--- src/rtl/sram_bist_pkg.sv ---
// Shared types for the SRAM March BIST engine: FSM states, March elements,
// op encoding and the per-element op table.
package sram_bist_pkg;

    typedef enum logic [1:0] {
        ST_IDLE,
        ST_RUN,
        ST_DRAIN,
        ST_DONE
    } state_e;

    typedef enum logic [2:0] {
        M0,
        M1,
        M2,
        M3,
        M4,
        M5
    } elem_e;

    typedef enum logic {
        OP_RD = 1'b0,
        OP_WR = 1'b1
    } op_kind_e;

    typedef enum logic {
        DIR_UP   = 1'b0,
        DIR_DOWN = 1'b1
    } dir_e;

    // pol = 0 selects the background pattern, pol = 1 its complement
    typedef struct packed {
        op_kind_e kind;
        logic     pol;
    } op_t;

    // Ops per element, indexed by elem_e (listed M5 down to M0)
    localparam logic [5:0][1:0] ELEM_OPS = {2'd1, 2'd2, 2'd2, 2'd2, 2'd2, 2'd1};

    function automatic dir_e elem_dir(elem_e e);
        return (e == M3 || e == M4 || e == M5) ? DIR_DOWN : DIR_UP;
    endfunction

    function automatic op_t elem_op(elem_e e, logic idx);
        op_t op;
        op.kind = OP_RD;
        op.pol  = 1'b0;
        case (e)
            M0: begin
                op.kind = OP_WR;
                op.pol  = 1'b0;
            end
            M1, M3: begin
                op.kind = idx ? OP_WR : OP_RD;
                op.pol  = idx;
            end
            M2, M4: begin
                op.kind = idx ? OP_WR : OP_RD;
                op.pol  = !idx;
            end
            default: begin
                op.kind = OP_RD;
                op.pol  = 1'b0;
            end
        endcase
        return op;
    endfunction

endpackage

--- src/rtl/sram_bist_checker.sv ---
// Read-data checker: delays each issued read by READ_LAT cycles, compares the
// selected macro's dout slice and keeps the error count and first-fail record.
module sram_bist_checker #(
    parameter int ADDR_W    = 10,
    parameter int DATA_W    = 32,
    parameter int NUM_SRAMS = 16,
    parameter int SEL_W     = $clog2(NUM_SRAMS),
    parameter int READ_LAT  = 1,
    parameter int ERR_CNT_W = 16
) (
    input  logic                        clk,
    input  logic                        rstn,
    input  logic                        i_clear,
    input  logic                        i_rd_valid,
    input  logic [ADDR_W-1:0]           i_rd_addr,
    input  logic [DATA_W-1:0]           i_rd_exp,
    input  logic [SEL_W-1:0]            i_sel,
    input  logic [NUM_SRAMS*DATA_W-1:0] i_dout_flat,
    output logic [ERR_CNT_W-1:0]        o_err_count,
    output logic [ADDR_W-1:0]           o_first_fail_addr,
    output logic [DATA_W-1:0]           o_first_fail_data
);

    logic              r_pv [READ_LAT];
    logic [ADDR_W-1:0] r_pa [READ_LAT];
    logic [DATA_W-1:0] r_pe [READ_LAT];

    logic [ERR_CNT_W-1:0] r_err_count;
    logic [ADDR_W-1:0]    r_ff_addr;
    logic [DATA_W-1:0]    r_ff_data;
    logic [DATA_W-1:0]    w_dout;
    logic                 w_mismatch;

    always_ff @(posedge clk) begin
        if (!rstn) begin
            for (int i = 0; i < READ_LAT; i++) r_pv[i] <= 1'b0;
        end else begin
            r_pv[0] <= i_rd_valid;
            for (int i = 1; i < READ_LAT; i++) r_pv[i] <= r_pv[i-1];
        end
    end

    // NOTE: address/expected stages carry no reset; only the valid bits
    // qualify them, so resetting this storage would add cost for nothing.
    always_ff @(posedge clk) begin
        r_pa[0] <= i_rd_addr;
        r_pe[0] <= i_rd_exp;
        for (int i = 1; i < READ_LAT; i++) begin
            r_pa[i] <= r_pa[i-1];
            r_pe[i] <= r_pe[i-1];
        end
    end

    // An out-of-range select reads as zero, so the run still records data.
    always_comb begin
        w_dout = '0;
        for (int i = 0; i < NUM_SRAMS; i++) begin
            if (SEL_W'(i) == i_sel) w_dout = i_dout_flat[i*DATA_W +: DATA_W];
        end
    end

    assign w_mismatch = r_pv[READ_LAT-1] && (w_dout != r_pe[READ_LAT-1]);

    always_ff @(posedge clk) begin
        if (!rstn || i_clear) begin
            r_err_count <= '0;
            r_ff_addr   <= '0;
            r_ff_data   <= '0;
        end else if (w_mismatch) begin
            if (r_err_count != '1) r_err_count <= r_err_count + 1'b1;
            if (r_err_count == '0) begin
                r_ff_addr <= r_pa[READ_LAT-1];
                r_ff_data <= w_dout;
            end
        end
    end

    assign o_err_count       = r_err_count;
    assign o_first_fail_addr = r_ff_addr;
    assign o_first_fail_data = r_ff_data;

endmodule

--- src/rtl/sram_march_bist.sv ---
// March C- / write-read sweep engine driving the shared OpenRAM port-0 bus;
// owns the run FSM, address sequencing and registered bus drive.
module sram_march_bist
    import sram_bist_pkg::*;
#(
    parameter int ADDR_W    = 10,
    parameter int DATA_W    = 32,
    parameter int WMASK_W   = 4,
    parameter int NUM_SRAMS = 16,
    parameter int SEL_W     = $clog2(NUM_SRAMS),
    parameter int READ_LAT  = 1,
    parameter int ERR_CNT_W = 16
) (
    input  logic                        clk,
    input  logic                        rstn,
    input  logic                        start,
    input  logic                        mode,
    input  logic [SEL_W-1:0]            sram_sel,
    input  logic [ADDR_W-1:0]           addr_max,
    input  logic [DATA_W-1:0]           pattern,
    input  logic [NUM_SRAMS*DATA_W-1:0] dout_flat,
    output logic [NUM_SRAMS-1:0]        csb0,
    output logic                        web0,
    output logic [WMASK_W-1:0]          wmask0,
    output logic [ADDR_W-1:0]           addr0,
    output logic [DATA_W-1:0]           din0,
    output logic                        busy,
    output logic                        done,
    output logic                        pass,
    output logic [ERR_CNT_W-1:0]        err_count,
    output logic [ADDR_W-1:0]           first_fail_addr,
    output logic [DATA_W-1:0]           first_fail_data
);

    localparam int DRAIN_W = $clog2(READ_LAT + 1);

    state_e              r_state, w_state_nxt;
    elem_e               r_elem, w_elem_nxt, w_elem_after;
    logic                r_opi, w_opi_nxt;
    logic [ADDR_W-1:0]   r_addr, w_addr_nxt;
    logic                r_ops_done, w_ops_done_nxt;
    logic [DRAIN_W-1:0]  r_drain_cnt;

    logic                r_mode;
    logic [SEL_W-1:0]    r_sel;
    logic [ADDR_W-1:0]   r_addr_max;
    logic [DATA_W-1:0]   r_pattern;

    logic [NUM_SRAMS-1:0] r_csb0, w_csb0;
    logic                 r_web0;
    logic [WMASK_W-1:0]   r_wmask0;
    logic [ADDR_W-1:0]    r_addr0;
    logic [DATA_W-1:0]    r_din0;
    logic                 r_rd_valid;
    logic [DATA_W-1:0]    r_rd_exp;
    logic                 r_busy, r_done;

    op_t                  w_op;
    logic                 w_down, w_op_last, w_addr_end;
    logic                 w_issue, w_accept, w_sel_ok;
    logic [DATA_W-1:0]    w_data;
    logic [ERR_CNT_W-1:0] w_err_count;

    assign w_sel_ok = ({1'b0, r_sel} < (SEL_W+1)'(NUM_SRAMS));

    // NOTE: every comb output gets a default before the case so that no path
    // leaves a signal unassigned and infers a latch.
    always_comb begin
        w_op         = elem_op(r_elem, r_opi);
        w_down       = !r_mode && (elem_dir(r_elem) == DIR_DOWN);
        w_op_last    = r_opi || (ELEM_OPS[r_elem] == 2'd1);
        w_addr_end   = w_down ? (r_addr == '0) : (r_addr == r_addr_max);
        w_elem_after = r_mode ? M5 : elem_e'(r_elem + 3'd1);
        w_data       = w_op.pol ? ~r_pattern : r_pattern;

        w_state_nxt    = r_state;
        w_elem_nxt     = r_elem;
        w_opi_nxt      = r_opi;
        w_addr_nxt     = r_addr;
        w_ops_done_nxt = r_ops_done;
        w_issue        = 1'b0;
        w_accept       = 1'b0;

        case (r_state)
            ST_IDLE, ST_DONE: begin
                if (start) begin
                    w_accept       = 1'b1;
                    w_state_nxt    = ST_RUN;
                    w_elem_nxt     = M0;
                    w_opi_nxt      = 1'b0;
                    w_addr_nxt     = '0;
                    w_ops_done_nxt = 1'b0;
                end
            end
            ST_RUN: begin
                if (r_ops_done) begin
                    w_state_nxt = ST_DRAIN;
                end else begin
                    w_issue = 1'b1;
                    if (!w_op_last) begin
                        w_opi_nxt = 1'b1;
                    end else begin
                        w_opi_nxt = 1'b0;
                        if (!w_addr_end) begin
                            w_addr_nxt = w_down ? r_addr - 1'b1 : r_addr + 1'b1;
                        end else if (r_elem == M5) begin
                            w_ops_done_nxt = 1'b1;
                        end else begin
                            w_elem_nxt = w_elem_after;
                            w_addr_nxt = (!r_mode && elem_dir(w_elem_after) == DIR_DOWN)
                                         ? r_addr_max : '0;
                        end
                    end
                end
            end
            ST_DRAIN: begin
                if (r_drain_cnt == DRAIN_W'(READ_LAT - 1)) w_state_nxt = ST_DONE;
            end
            default: w_state_nxt = ST_IDLE;
        endcase
    end

    always_comb begin
        w_csb0 = '1;
        if (w_issue && w_sel_ok) w_csb0[r_sel] = 1'b0;
    end

    // NOTE: all state uses non-blocking assignments so every register samples
    // the pre-edge values regardless of statement order.
    always_ff @(posedge clk) begin
        if (!rstn) begin
            r_state     <= ST_IDLE;
            r_elem      <= M0;
            r_opi       <= 1'b0;
            r_addr      <= '0;
            r_ops_done  <= 1'b0;
            r_drain_cnt <= '0;
            r_mode      <= 1'b0;
            r_sel       <= '0;
            r_addr_max  <= '0;
            r_pattern   <= '0;
            r_csb0      <= '1;
            r_web0      <= 1'b1;
            r_wmask0    <= '0;
            r_addr0     <= '0;
            r_din0      <= '0;
            r_rd_valid  <= 1'b0;
            r_rd_exp    <= '0;
            r_busy      <= 1'b0;
            r_done      <= 1'b0;
        end else begin
            r_state     <= w_state_nxt;
            r_elem      <= w_elem_nxt;
            r_opi       <= w_opi_nxt;
            r_addr      <= w_addr_nxt;
            r_ops_done  <= w_ops_done_nxt;
            r_drain_cnt <= (r_state == ST_DRAIN) ? r_drain_cnt + 1'b1 : '0;
            if (w_accept) begin
                r_mode     <= mode;
                r_sel      <= sram_sel;
                r_addr_max <= addr_max;
                r_pattern  <= pattern;
            end
            r_csb0     <= w_csb0;
            r_web0     <= !(w_issue && w_op.kind == OP_WR);
            r_wmask0   <= {WMASK_W{w_issue}};
            r_addr0    <= w_issue ? r_addr : '0;
            r_din0     <= (w_issue && w_op.kind == OP_WR) ? w_data : '0;
            r_rd_valid <= w_issue && (w_op.kind == OP_RD);
            r_rd_exp   <= w_data;
            r_busy     <= (w_state_nxt == ST_RUN) || (w_state_nxt == ST_DRAIN);
            r_done     <= (w_state_nxt == ST_DONE);
        end
    end

    sram_bist_checker #(
        .ADDR_W    (ADDR_W),
        .DATA_W    (DATA_W),
        .NUM_SRAMS (NUM_SRAMS),
        .SEL_W     (SEL_W),
        .READ_LAT  (READ_LAT),
        .ERR_CNT_W (ERR_CNT_W)
    ) u_checker (
        .clk               (clk),
        .rstn              (rstn),
        .i_clear           (w_accept),
        .i_rd_valid        (r_rd_valid),
        .i_rd_addr         (r_addr0),
        .i_rd_exp          (r_rd_exp),
        .i_sel             (r_sel),
        .i_dout_flat       (dout_flat),
        .o_err_count       (w_err_count),
        .o_first_fail_addr (first_fail_addr),
        .o_first_fail_data (first_fail_data)
    );

    assign csb0      = r_csb0;
    assign web0      = r_web0;
    assign wmask0    = r_wmask0;
    assign addr0     = r_addr0;
    assign din0      = r_din0;
    assign busy      = r_busy;
    assign done      = r_done;
    assign err_count = w_err_count;
    assign pass      = r_done && (w_err_count == '0);

endmodule

--- config.mk ---
export PLATFORM = ihp-sg13g2
export DESIGN_NAME = sram_march_bist
export DESIGN_NICKNAME = d
export VERILOG_FILES = /design/src/rtl/sram_bist_pkg.sv /design/src/rtl/sram_bist_checker.sv /design/src/rtl/sram_march_bist.sv
export SDC_FILE = /design/constraint.sdc
export NUM_CORES = 1
export LEC_CHECK = 0
export ABC_AREA = 1
export CORE_MARGIN = 22
export CORE_UTILIZATION = 47
export CTS_CLUSTER_DIAMETER = 30
export DETAILED_ROUTE_END_ITERATION = 10
export DONT_BUFFER_PORTS = 1
export GPL_TIMING_DRIVEN = 0
export PLACE_DENSITY_LB_ADDON = 0.3
export SYNTH_ARGS = -nofsm -noshare
export SYNTH_HDL_FRONTEND = slang
export SYNTH_SLANG_ARGS = --single-unit
--- constraint.sdc ---
create_clock -name clk -period 2.09 [get_ports clk]
set_input_delay 0.1045 -clock clk [delete_from_list [all_inputs] [get_ports clk]]
set_output_delay 0.1045 -clock clk [all_outputs]
set_load 0.01 [all_outputs]
After elaboration in Yosys (flattened, before gate mapping)
Memories as Yosys holds them, arrays and structs flattened. A register that Yosys moved wholly into a read port is not among the register bits.
Cells that the tools add are included.
{"block": "word_totals", "reg_bits": 208, "ram_bits": 43, "mem_bits_ro": 16, "output_inout_bits": 124, "mem_count": 4}
{"memory": "u_checker.r_pe", "depth": 1, "word_bits": 32, "rd": 1, "rd_clocked_by_memory_dff": 0, "wr": 1, "line": "sram_bist_checker.sv:26", "source": "logic [DATA_W-1:0] r_pe [READ_LAT];"}
{"memory": "(no name shown)", "depth": 8, "word_bits": 2, "rd": 1, "rd_clocked_by_memory_dff": 1, "wr": 0, "line": "sram_march_bist.sv:71", "source": "w_op_last = r_opi || (ELEM_OPS[r_elem] == 2'd1);"}
{"memory": "u_checker.r_pa", "depth": 1, "word_bits": 10, "rd": 1, "rd_clocked_by_memory_dff": 1, "wr": 1, "line": "sram_bist_checker.sv:25", "source": "logic [ADDR_W-1:0] r_pa [READ_LAT];"}
{"memory": "u_checker.r_pv", "depth": 1, "word_bits": 1, "rd": 1, "rd_clocked_by_memory_dff": 0, "wr": 1, "line": "sram_bist_checker.sv:24", "source": "logic r_pv [READ_LAT];"}
{"block": "op_classes", "add_sub_neg": 5, "order_cmp": 3, "n_eq_ne": 39, "muxes": 63, "n_bitwise": 3, "reduce_logical": 37}
{"operator": "two-way mux 32 bit", "count": 17}
{"operator": "two-way mux 10 bit", "count": 7}
{"operator": "equality test 4 bit, first input constant", "count": 8}
{"operator": "inequality test 32 bit", "count": 1}
{"operator": "NOT 32 bit", "count": 1}
{"operator": "two-way mux 3 bit", "count": 8}
{"operator": "two-way mux 1 bit", "count": 20}
{"operator": "case mux 10 bit (2 select lines)", "count": 1}
{"operator": "adder 16 x 1 -> 16 bit, second input constant", "count": 1}
{"operator": "equality test 3 x 4 -> 1 bit, first input constant", "count": 4}
{"operator": "logical NOT 16 bit", "count": 1}
{"operator": "inequality test 16 bit, second input constant", "count": 1}
{"operator": "NOT 16 bit", "count": 1}
{"operator": "equality test 3 bit, second input constant", "count": 4}
{"operator": "case mux 2 bit (3 select lines)", "count": 2}
{"operator": "AND reduction 2 bit", "count": 6}
{"operator": "adder 10 x 1 -> 10 bit, second input constant", "count": 1}
{"operator": "equality test 10 bit", "count": 1}
{"operator": "logical NOT 10 bit", "count": 1}
{"operator": "inequality test 2 bit, second input constant", "count": 5}
{"operator": "subtractor 10 x 1 -> 10 bit, second input constant", "count": 1}
{"operator": "equality test 3 x 2 -> 1 bit, second input constant", "count": 3}
{"operator": "equality test 2 bit, second input constant", "count": 4}
{"operator": "equality test 2 x 4 -> 1 bit, first input constant", "count": 2}
{"operator": "26 further kinds", "count": 49}

Logic depth before layout (Yosys ltp)
Gate-level depths: netlist of run 1.
{"block": "depth", "depth_word": 20, "mapped_depth": 26, "ltp_nobuf": 20}

By module
From an unflattened synthesis of run 1, not the netlist that was laid out.
{"block": "unflattened", "hier_cells": 2567, "hier_area_um2": 32058.5}
{"mod": "sram_bist_checker", "n_inst": 1, "cells_each": 1867, "area_each_um2": 19381.4, "seq_area_each_um2": 4947.9}
{"mod": "sram_march_bist", "n_inst": 1, "cells_each": 700, "area_each_um2": 12677.1, "seq_area_each_um2": 7936.2}

Least setup slack after synthesis of run 1
No wires, ideal clock.
{"block": "synth_path", "kind": "register -> register", "from": "register r_sel[3]", "to": "register u_checker.r_ff_data[13] (netlist: u_checker.o_first_fail_data[13])", "setup_ps": 119, "t_arrival_ps": 1759, "t_required_ps": 1971, "slack_ps": 213, "path_stages_with_launch": 24, "cell_sequence": "dfrbpq_1 buf_16 nand2_2 nor2_2 buf_8 buf_16 a22oi_1 nand2_1 nor2_2 nor2b_2 xor2_1 nand2_1 nor2_2 nand2_1 nor2_1 nand2_2 buf_8 nand3_1 buf_8 buf_16 buf_16 nand2b_2 nand2_2 nor2_2"}
{"block": "synth_between", "elab_chain_len": 20, "word_cells_on_any_way": 35, "cone_classes": "eq/ne: 16; mux: 16; reduce/logical: 3"}
{"element": "start, declared", "line": "sram_march_bist.sv:45", "source": "logic [SEL_W-1:0] r_sel;"}
{"element": "start signal, assigned", "line": "sram_march_bist.sv:160", "source": "r_sel <= sram_sel;"}
{"element": "logical NOT 4 bit", "line": "sram_bist_checker.sv:58", "source": "if (SEL_W'(i) == i_sel) w_dout = i_dout_flat[i*DATA_W +: DATA_W];"}
{"element": "two-way mux 32 bit (15 in series)", "line": "sram_bist_checker.sv:58"}
{"element": "two-way mux 32 bit *", "line": "sram_bist_checker.sv:58"}
{"element": "inequality test 32 bit", "line": "sram_bist_checker.sv:62", "source": "assign w_mismatch = r_pv[READ_LAT-1] && (w_dout != r_pe[READ_LAT-1]);"}
{"element": "logical AND 1 bit", "line": "sram_bist_checker.sv:62"}
{"element": "AND reduction 2 bit (no source line)"}
{"element": "end signal, assigned", "line": "sram_bist_checker.sv:73", "source": "r_ff_data <= w_dout;"}
{"element": "end, declared", "line": "sram_bist_checker.sv:30", "source": "logic [DATA_W-1:0] r_ff_data;"}
Mark *: on every way between the ends. The rest lies on a longest branch, timed or not.
A chain may end at the register's enable or synchronous reset.

Worst setup path after layout of run 1
{"block": "layout_path", "from": "register r_sel[2]", "to": "register u_checker.r_ff_data[30] (netlist: u_checker.o_first_fail_data[30])"}
Same word-level chain as after synthesis.

==> metrics.md, run 1 <==
| Metric | Value |
|---|---|
| Clk Latency, worst-skew pair | `~400 ps` |
| Final WL | `115000 um` |
| Reg-to-reg endpoint | `u_checker.o_first_fail_data[30]$_SDFFE_PP0P_` |
| Worst-path cell with the longest stage delay | `nand4_1` |
| Share of cells above drive strength 1 | `23.5%` |
| Routed vias | `16.6k` |
| Gr usage total | `16.7%` |
| Critical Path Start Type | `flip-flop` |
| Cell area after synthesis | `~0.030 sq mm` |
| Synth Register Bits | `about 260` |
| Rel. slew slack | `between 80 and 90%` |
| Sequential element share of the synthesized area | `between 40% and 50%` |
| Clk pin slew, worst setup/hold paths | `20 ps` |
| Failing checks | `max-fanout violations, negative setup slack` |
| Cells after Synth | `between 1.5k and 2k` |
| Post-route non-filler standard cell count | `roughly 2.6k` |
| DR pass1 iterations | `5` |
| Area Overhead vs Synth | `36.4%` |
| Status | `finished with violations` |
| Num CTS Buffers | `87` |
| Crit-path max FO | `8` |
| Clock Skew | `between 10 and 15 ps` |
| Endpoint, Worst Hold | `u_checker.o_first_fail_data[13]$_SDFFE_PP0P_` |
| Final Cycle Share | `122%` |
| Fmax | `about 390 MHz` |
| CTS tree | `built` |
| Worst reg2reg path depth | `27` |
| Power Density | `approximately 480 mW/mm^2` |
| ANT nets after route | `0` |
| WS Path Type | `flip-flop to flip-flop` |
| # placed instances | `around 2.3k` |
| Initial antenna violation count | `1` |
| Dpl cell area | `roughly 0.032 sq mm` |
| Hold Startpoint | `dout_flat[45]` |
| CP top delay family | `simple AND/OR/NAND/NOR gates` |
| Global-route wire length before repair | `approximately 150000 um` |
| I/O pin count | `~690` |
| Routed WL per cell | `between 40 and 50 um` |
| Hold depth | `6` |
| Crit path capture type | `flip-flop` |
| Worst hold margin | `~66 ps` |
| Most frequent cell on the critical path | `buf_16` |
| Htree depth | `4` |
| WP data required | `~2400 ps` |
| Max-cap viol count | `0` |
| Worst slew pin tran | `~330 ps` |
| Final Total Pwr | `19.5 mW` |
| Synth Warn # | `1` |
| Final core utilization | `64.5%` |
| DPL Wire Length | `roughly 96000 um` |
| Die area | `just under 0.09 sq mm` |
| VDD IR-drop max | `9.97 mV` |
| RePlAce Congestion | `between 0.7 and 0.8` |
| Standard-cell rows | `between 60 and 70` |
| R2R setup slack | `-470 ps` |
| Die width | `between 200 and 300 um` |
| CTS Root Cell | `buf_8` |
| Total global routing overflow | `0` |
| Dpl ws | `-2070 ps` |
| Initial DRC count | `approximately 1.5k` |
| Unique cell type count in the Yosys netlist | `35` |
| Synth top area share | `between 40% and 50%` |
| Pins over their fanout limit | `1` |
| Die Y | `just under 300 um` |
| Final Hold Fails | `0` |
| Via/cell ratio | `6.33` |
| Static Leak | `roughly 1800 nW` |
| Layout Nets | `between 3k and 4k` |
| DRC errors left | `0` |
| Core box area | `roughly 0.063 sq mm` |
| Final Worst Setup Slack | `-465 ps` |
| RSZ-0062 raised after global routing | `yes` |
| Crit Reg-Reg Startpoint | `r_sel[2]$_SDFFE_PN0P_` |
| Largest net degree at the start of global routing | `17` |
| Fin area | `approximately 0.04 sq mm` |
| CP max stage delay | `240 ps` |
| Clk buf depth | `3` |
| Mean Syn Cell Area | `around 15 sq um` |
| Initial Util | `between 40% and 50%` |
| Leading area contributor after synthesis | `dfrbpq_1` |
| Vias in the first global route | `16.2k` |
| Worst hold path class | `primary input to flip-flop` |
| Crit path buffers/inverters | `12` |
| Synth top area cells | `dfrbpq_1 44%, nand2_1 5.8%, nor2b_1 5.3%, nor2_1 4.9%, a22oi_1 4.4%` |
| CTS sink cnt | `approximately 260` |
| Crit path DAT | `~2800 ps` |
| Setup TNS | `-24090 ps` |
| Setup-failing EPs final | `between 50 and 60` |
| Tap Cells | `0` |
| Max Slew Vio Count | `0` |
| Crit path time final | `roughly 2600 ps` |
| Post-synth top flop | `dfrbpq_1` |
| # port buffers | `0` |
-- placed cells by master (no fill, tap or decap), types with 26 or more instances in the layout --
master / Yosys / layout
dfrbpq_1: 263 / 260
xnor2_1: 67 / 67
a22oi_1: 120 / 120
buf_16: 16 / 130
nor2_2: 100 / 129
buf_2: 6 / 26
nor2_1: 201 / 172
buf_4: 17 / 52
nand4_1: 49 / 49
nand2_1: 235 / 210
a21oi_1: 101 / 92
buf_1: 53 / 167
nand2_2: 65 / 90
dlygate4sd3_1: 0 / 48
buf_8: 46 / 77
nor2b_2: 4 / 29
tiehi: 1 / 263
inv_1: 134 / 149
nor2b_1: 173 / 148
o21ai_1: 105 / 105
nor3_1: 31 / 29
nand2b_1: 39 / 39
and2_1: 36 / 36
-- routing by layer --
layer	share of wire (%)	routed length (um)	vias to the layer above	GRT usage (%)
Metal1	-	-	7579	-
Metal2	43	49200	7588	35.7
Metal3	44	50200	1172	26.5
Metal4	9.4	10800	215	3.56
Metal5	4.4	5040	-	2.20
-- sequential cells by signal (all words and copies together), names as in the netlist, 16 cells and up, named ones only --
name	flops
csb0	16
din0	32
r_pattern	32
r_rd_exp	32
u_checker.o_err_count	16
u_checker.o_first_fail_data	32
u_checker.r_pe	32
-- area by class of cell --
cell class	count	area [sq um]
tie	263	1910
sequential	263	12900
antenna	1	5.44
timing repair buffer	263	3700
multi-input combinational	1406	13600
fill	2998	22200
clock inverter	38	274
buffer	134	2480
clock buffer	103	4520
inverter	146	911
-- cells by family after synthesis --
| logic type | synth area share (%) |
|---|---|
| DFF | 43.6 |
| AOI/OAI and AO/OA | 11.5 |
| and+or+nand+nor | 29.4 |
| xor gates and xnor gates | 3.93 |
| buffers and inverters | 11.5 |
| other | 0.0246 |
-- worst max-delay path by stage --
stage                                                         to             startpoint  cells after the start
finish              u_checker.o_first_fail_data[30]$_SDFFE_PP0P_  r_sel[2]$_SDFFE_PN0P_                     27
global route        u_checker.o_first_fail_data[28]$_SDFFE_PP0P_  r_sel[2]$_SDFFE_PN0P_                     27
CTS                 u_checker.o_first_fail_data[19]$_SDFFE_PP0P_  r_sel[2]$_SDFFE_PN0P_                     27
detailed placement  u_checker.o_first_fail_data[19]$_SDFFE_PP0P_  r_sel[3]$_SDFFE_PN0P_                     29
global placement    u_checker.o_first_fail_data[24]$_SDFFE_PP0P_  r_sel[3]$_SDFFE_PN0P_                     24
floorplan           u_checker.o_first_fail_data[13]$_SDFFE_PP0P_  r_sel[3]$_SDFFE_PN0P_                     23
-- cell usage after synthesis, types with 2 or more instances --
master / count
a22oi_1: 120
nor3_1: 31
nor2_2: 100
nor2_1: 201
inv_8: 8
buf_4: 17
nand4_1: 49
a21oi_1: 101
nor4_1: 7
nand2_2: 65
buf_16: 16
nand3_1: 22
nor2b_1: 173
buf_2: 6
o21ai_1: 105
inv_4: 2
xnor2_1: 67
nand2b_2: 18
inv_2: 2
buf_8: 46
nor3_2: 2
and2_1: 36
nand2b_1: 39
nand2_1: 235
a21oi_2: 11
xor2_1: 13
dfrbpq_1: 263
nor4_2: 2
buf_1: 53
nor2b_2: 4
inv_1: 134
a221oi_1: 3
-- report_power, final --
| group | internal [mW] | switching (mW) |
|---|---|---|
| Sequential | 7.36 | 0.136 |
| Clock | 6.97 | 2.44 |
| Combinational | 1.12 | 1.52 |
| Total | 15.4 | 4.10 |
-- tightest hold or removal path: cells and delay by family --
family           cells  cell delay (ps)
and+or+nand+nor      6              270
-- timing repair --
action / CTS / global route
pin swaps: 120 / 37
hold buffers: 48 / 0
setup endpoints to repair: 65 / 71
resized for setup: 237 / 45
endpoints found under the hold margin: 49 / 0
setup buffers: 110 / 13
(Power assumes the default switching activity.)
==> run 2: changes to the inputs <==
==> constraint.sdc (replaced) <==
create_clock -name clk -period 2.09 [get_ports clk]
set_input_delay 0.3135 -clock clk [delete_from_list [all_inputs] [get_ports clk]]
set_output_delay 0.3135 -clock clk [all_outputs]
set_load 0.01 [all_outputs]
==> run 2 against run 1 <==
The run still ends with max-fanout violations, negative setup slack unresolved. Combinational power is 3% lower. Via count is 2.1% lower. Die area stayed put. Wire length is 1.5% lower. Clock power hardly changed. Clock skew hardly changed. Global-route usage is 0.23 points lower. Sequential share of layout area is 0.64 points higher. Sequential power hardly changed. Critical path type unchanged. Critical path depth is 1 lower. Power is 0.52% lower. Non-clock buffer count is 48 lower.
==> metrics.md, run 2 (synthesis results as in run 1) <==
| Metric | Value |
|---|---|
| Routed vias | `16.2k` |
| DPL Wire Length | `95800 um` |
| Clock Skew | `about 12 ps` |
| Worst reg2reg path depth | `26` |
| Metal4 Routed Length | `between 10000 and 15000 um` |
| VDD IR-drop max | `about 10 mV` |
| WS Path Type | `flip-flop to flip-flop` |
| DRC errors left | `0` |
| Crit path DAT | `between 2000 and 3000 ps` |
| Setup TNS | `-24440 ps` |
| Die Y | `slightly below 300 um` |
| Standard-cell rows | `66` |
| Total global routing overflow | `0` |
| Post-route non-filler standard cell count | `2569` |
| Via/cell ratio | `roughly 6.3` |
| Max Slew Vio Count | `0` |
| Failing checks | `max-fanout violations, negative setup slack` |
| Final Worst Setup Slack | `-471 ps` |
| Reg-to-reg endpoint | `u_checker.o_first_fail_data[30]$_SDFFE_PP0P_` |
| Num CTS Buffers | `87` |
| Worst hold path class | `primary input to flip-flop` |
| DR pass1 iterations | `5` |
| Initial DRC count | `1459` |
| DR WL Metal3 | `between 40000 and 50000 um` |
| Endpoint, Worst Hold | `r_pattern[8]$_SDFFE_PN0P_` |
| Clk pin slew, worst setup/hold paths | `about 20 ps` |
| Critical Path Start Type | `flip-flop` |
| Pins over their fanout limit | `1` |
| Static Leak | `1800 nW` |
| Htree depth | `4` |
| Final Cycle Share | `123%` |
| # port buffers | `0` |
| Rel. slew slack | `87.4%` |
| Dpl ws | `-2070 ps` |
| Crit path time final | `about 2600 ps` |
| # placed instances | `around 2.3k` |
| Metal2 WL | `~47000 um` |
| Die area | `~0.087 sq mm` |
| Clk buf depth | `3` |
| Worst slew pin tran | `about 320 ps` |
| Final Hold Fails | `0` |
| Crit Reg-Reg Startpoint | `r_sel[2]$_SDFFE_PN0P_` |
| Gr usage total | `roughly 16%` |
| RSZ-0062 raised after global routing | `yes` |
| Global-route wire length before repair | `between 100000 and 150000 um` |
| CTS Root Cell | `buf_8` |
| RePlAce Congestion | `roughly 0.73` |
| Area Overhead vs Synth | `33.7%` |
| Largest net degree at the start of global routing | `17` |
| Clk Latency, worst-skew pair | `roughly 400 ps` |
| Hold Startpoint | `pattern[8]` |
| Crit path capture type | `flip-flop` |
| CTS sink cnt | `about 260` |
| Tap Cells | `0` |
| Final Total Pwr | `between 15 and 20 mW` |
| Commonest non-fill, non-tap cells in the layout | `263 x tiehi, 260 x dfrbpq_1, 211 x nand2_1` |
| WP data required | `roughly 2400 ps` |
| Hold depth | `2` |
| Vias in the first global route | `~16k` |
| Crit-path max FO | `8` |
| Final WL | `113000 um` |
| Power Density | `492 mW/mm^2` |
| ANT nets after route | `0` |
| Initial Util | `between 40% and 50%` |
| Layout Nets | `3078` |
| CTS tree | `built` |
| Setup-failing EPs final | `between 50 and 60` |
| Max-cap viol count | `0` |
| R2R setup slack | `-470 ps` |
| Routed WL per cell | `around 44 um` |
| Die width | `about 290 um` |
| Core box area | `between 0.06 and 0.07 sq mm` |
| Status | `finished with violations` |
| Fmax | `approximately 390 MHz` |
| Share of cells above drive strength 1 | `about a quarter` |
| Initial antenna violation count | `1` |
| Hold-fix buffers, CTS | `0` |
| I/O pin count | `between 600 and 700` |
| Most common cell after layout, fill and taps aside | `tiehi` |
| Worst hold margin | `about 60 ps` |
[run 2: area by class of cell]
| type | instances | area (sq um) |
|---|---|---|
| Buffer | 134 | 2480 |
| Inverter | 146 | 911 |
| Fill cell | 3082 | 23000 |
| Clock buffer | 103 | 4520 |
| Timing Repair Buffer | 215 | 2920 |
| Sequential cell | 263 | 12900 |
| Multi-Input combinational cell | 1406 | 13600 |
| Tie cell | 263 | 1910 |
| Clock inverter | 38 | 274 |
| Antenna cell | 1 | 5.44 |
[run 2: worst max-delay path by stage]
stage | startpoint | end | slack [ps]
2_1_floorplan | r_sel[3]$_SDFFE_PN0P_ | u_checker.o_first_fail_data[13]$_SDFFE_PP0P_ | 210
3_3_place_gp | r_sel[3]$_SDFFE_PN0P_ | u_checker.o_first_fail_data[24]$_SDFFE_PP0P_ | -490
5_1_grt | r_sel[2]$_SDFFE_PN0P_ | u_checker.o_first_fail_data[28]$_SDFFE_PP0P_ | -610
3_5_place_dp | r_sel[3]$_SDFFE_PN0P_ | u_checker.o_first_fail_data[19]$_SDFFE_PP0P_ | -2070
6_report | r_sel[2]$_SDFFE_PN0P_ | u_checker.o_first_fail_data[30]$_SDFFE_PP0P_ | -470
4_1_cts | r_sel[2]$_SDFFE_PN0P_ | u_checker.o_first_fail_data[19]$_SDFFE_PP0P_ | -430
[run 2: timing repair]
| action | 4_1_cts | 5_1_grt |
|---|---|---|
| setup buffers | 110 | 13 |
| resized for setup | 237 | 44 |
| pin swaps | 120 | 37 |
| endpoints found under the setup margin | 65 | 71 |
[run 2: stage by stage]
stage | utilization, % | area, sq um
after global placement | 50.3 | 31500
after floorplan | - | 31500
after global routing | 63.2 | 39500
final | 63.2 | 39500
after CTS | 62.7 | 39200
after detailed placement | 51.5 | 32200
[run 2: report_power, final]
part           internal (mW)  switching, mW  total [mW]
Sequential              7.36          0.134        7.49
Combinational           1.07           1.49        2.56
Clock                   6.97           2.42        9.40
Total                   15.4           4.04        19.4
[run 2: critical path, stage by stage, from the launching register on]
cell and delay (ps):
dfrbpq_2 200, buf_16 80, inv_8 20, nand2_2 60
nor2_2 100, buf_8 110, buf_2 150, a21oi_1 120
nand4_1 220, nor2_2 120, buf_8 100, xor2_1 100
nand2_1 60, nor2_1 60, nand2_1 70, nor2_2 70
nand2_2 110, buf_8 110, nand3_1 60, buf_8 100
buf_16 70, buf_16 80, buf_16 80, buf_16 70
nand2b_2 50, nand2_2 30, nor2_2 40
[run 2: metal layers]
layer	share of wire, %	GRT usage (%)	vias to the layer above
Metal5	4.6	2.17	-
Metal2	42	34.8	7314
Metal1	-	-	7480
Metal3	44	26.4	1168
Metal4	9.9	3.51	238
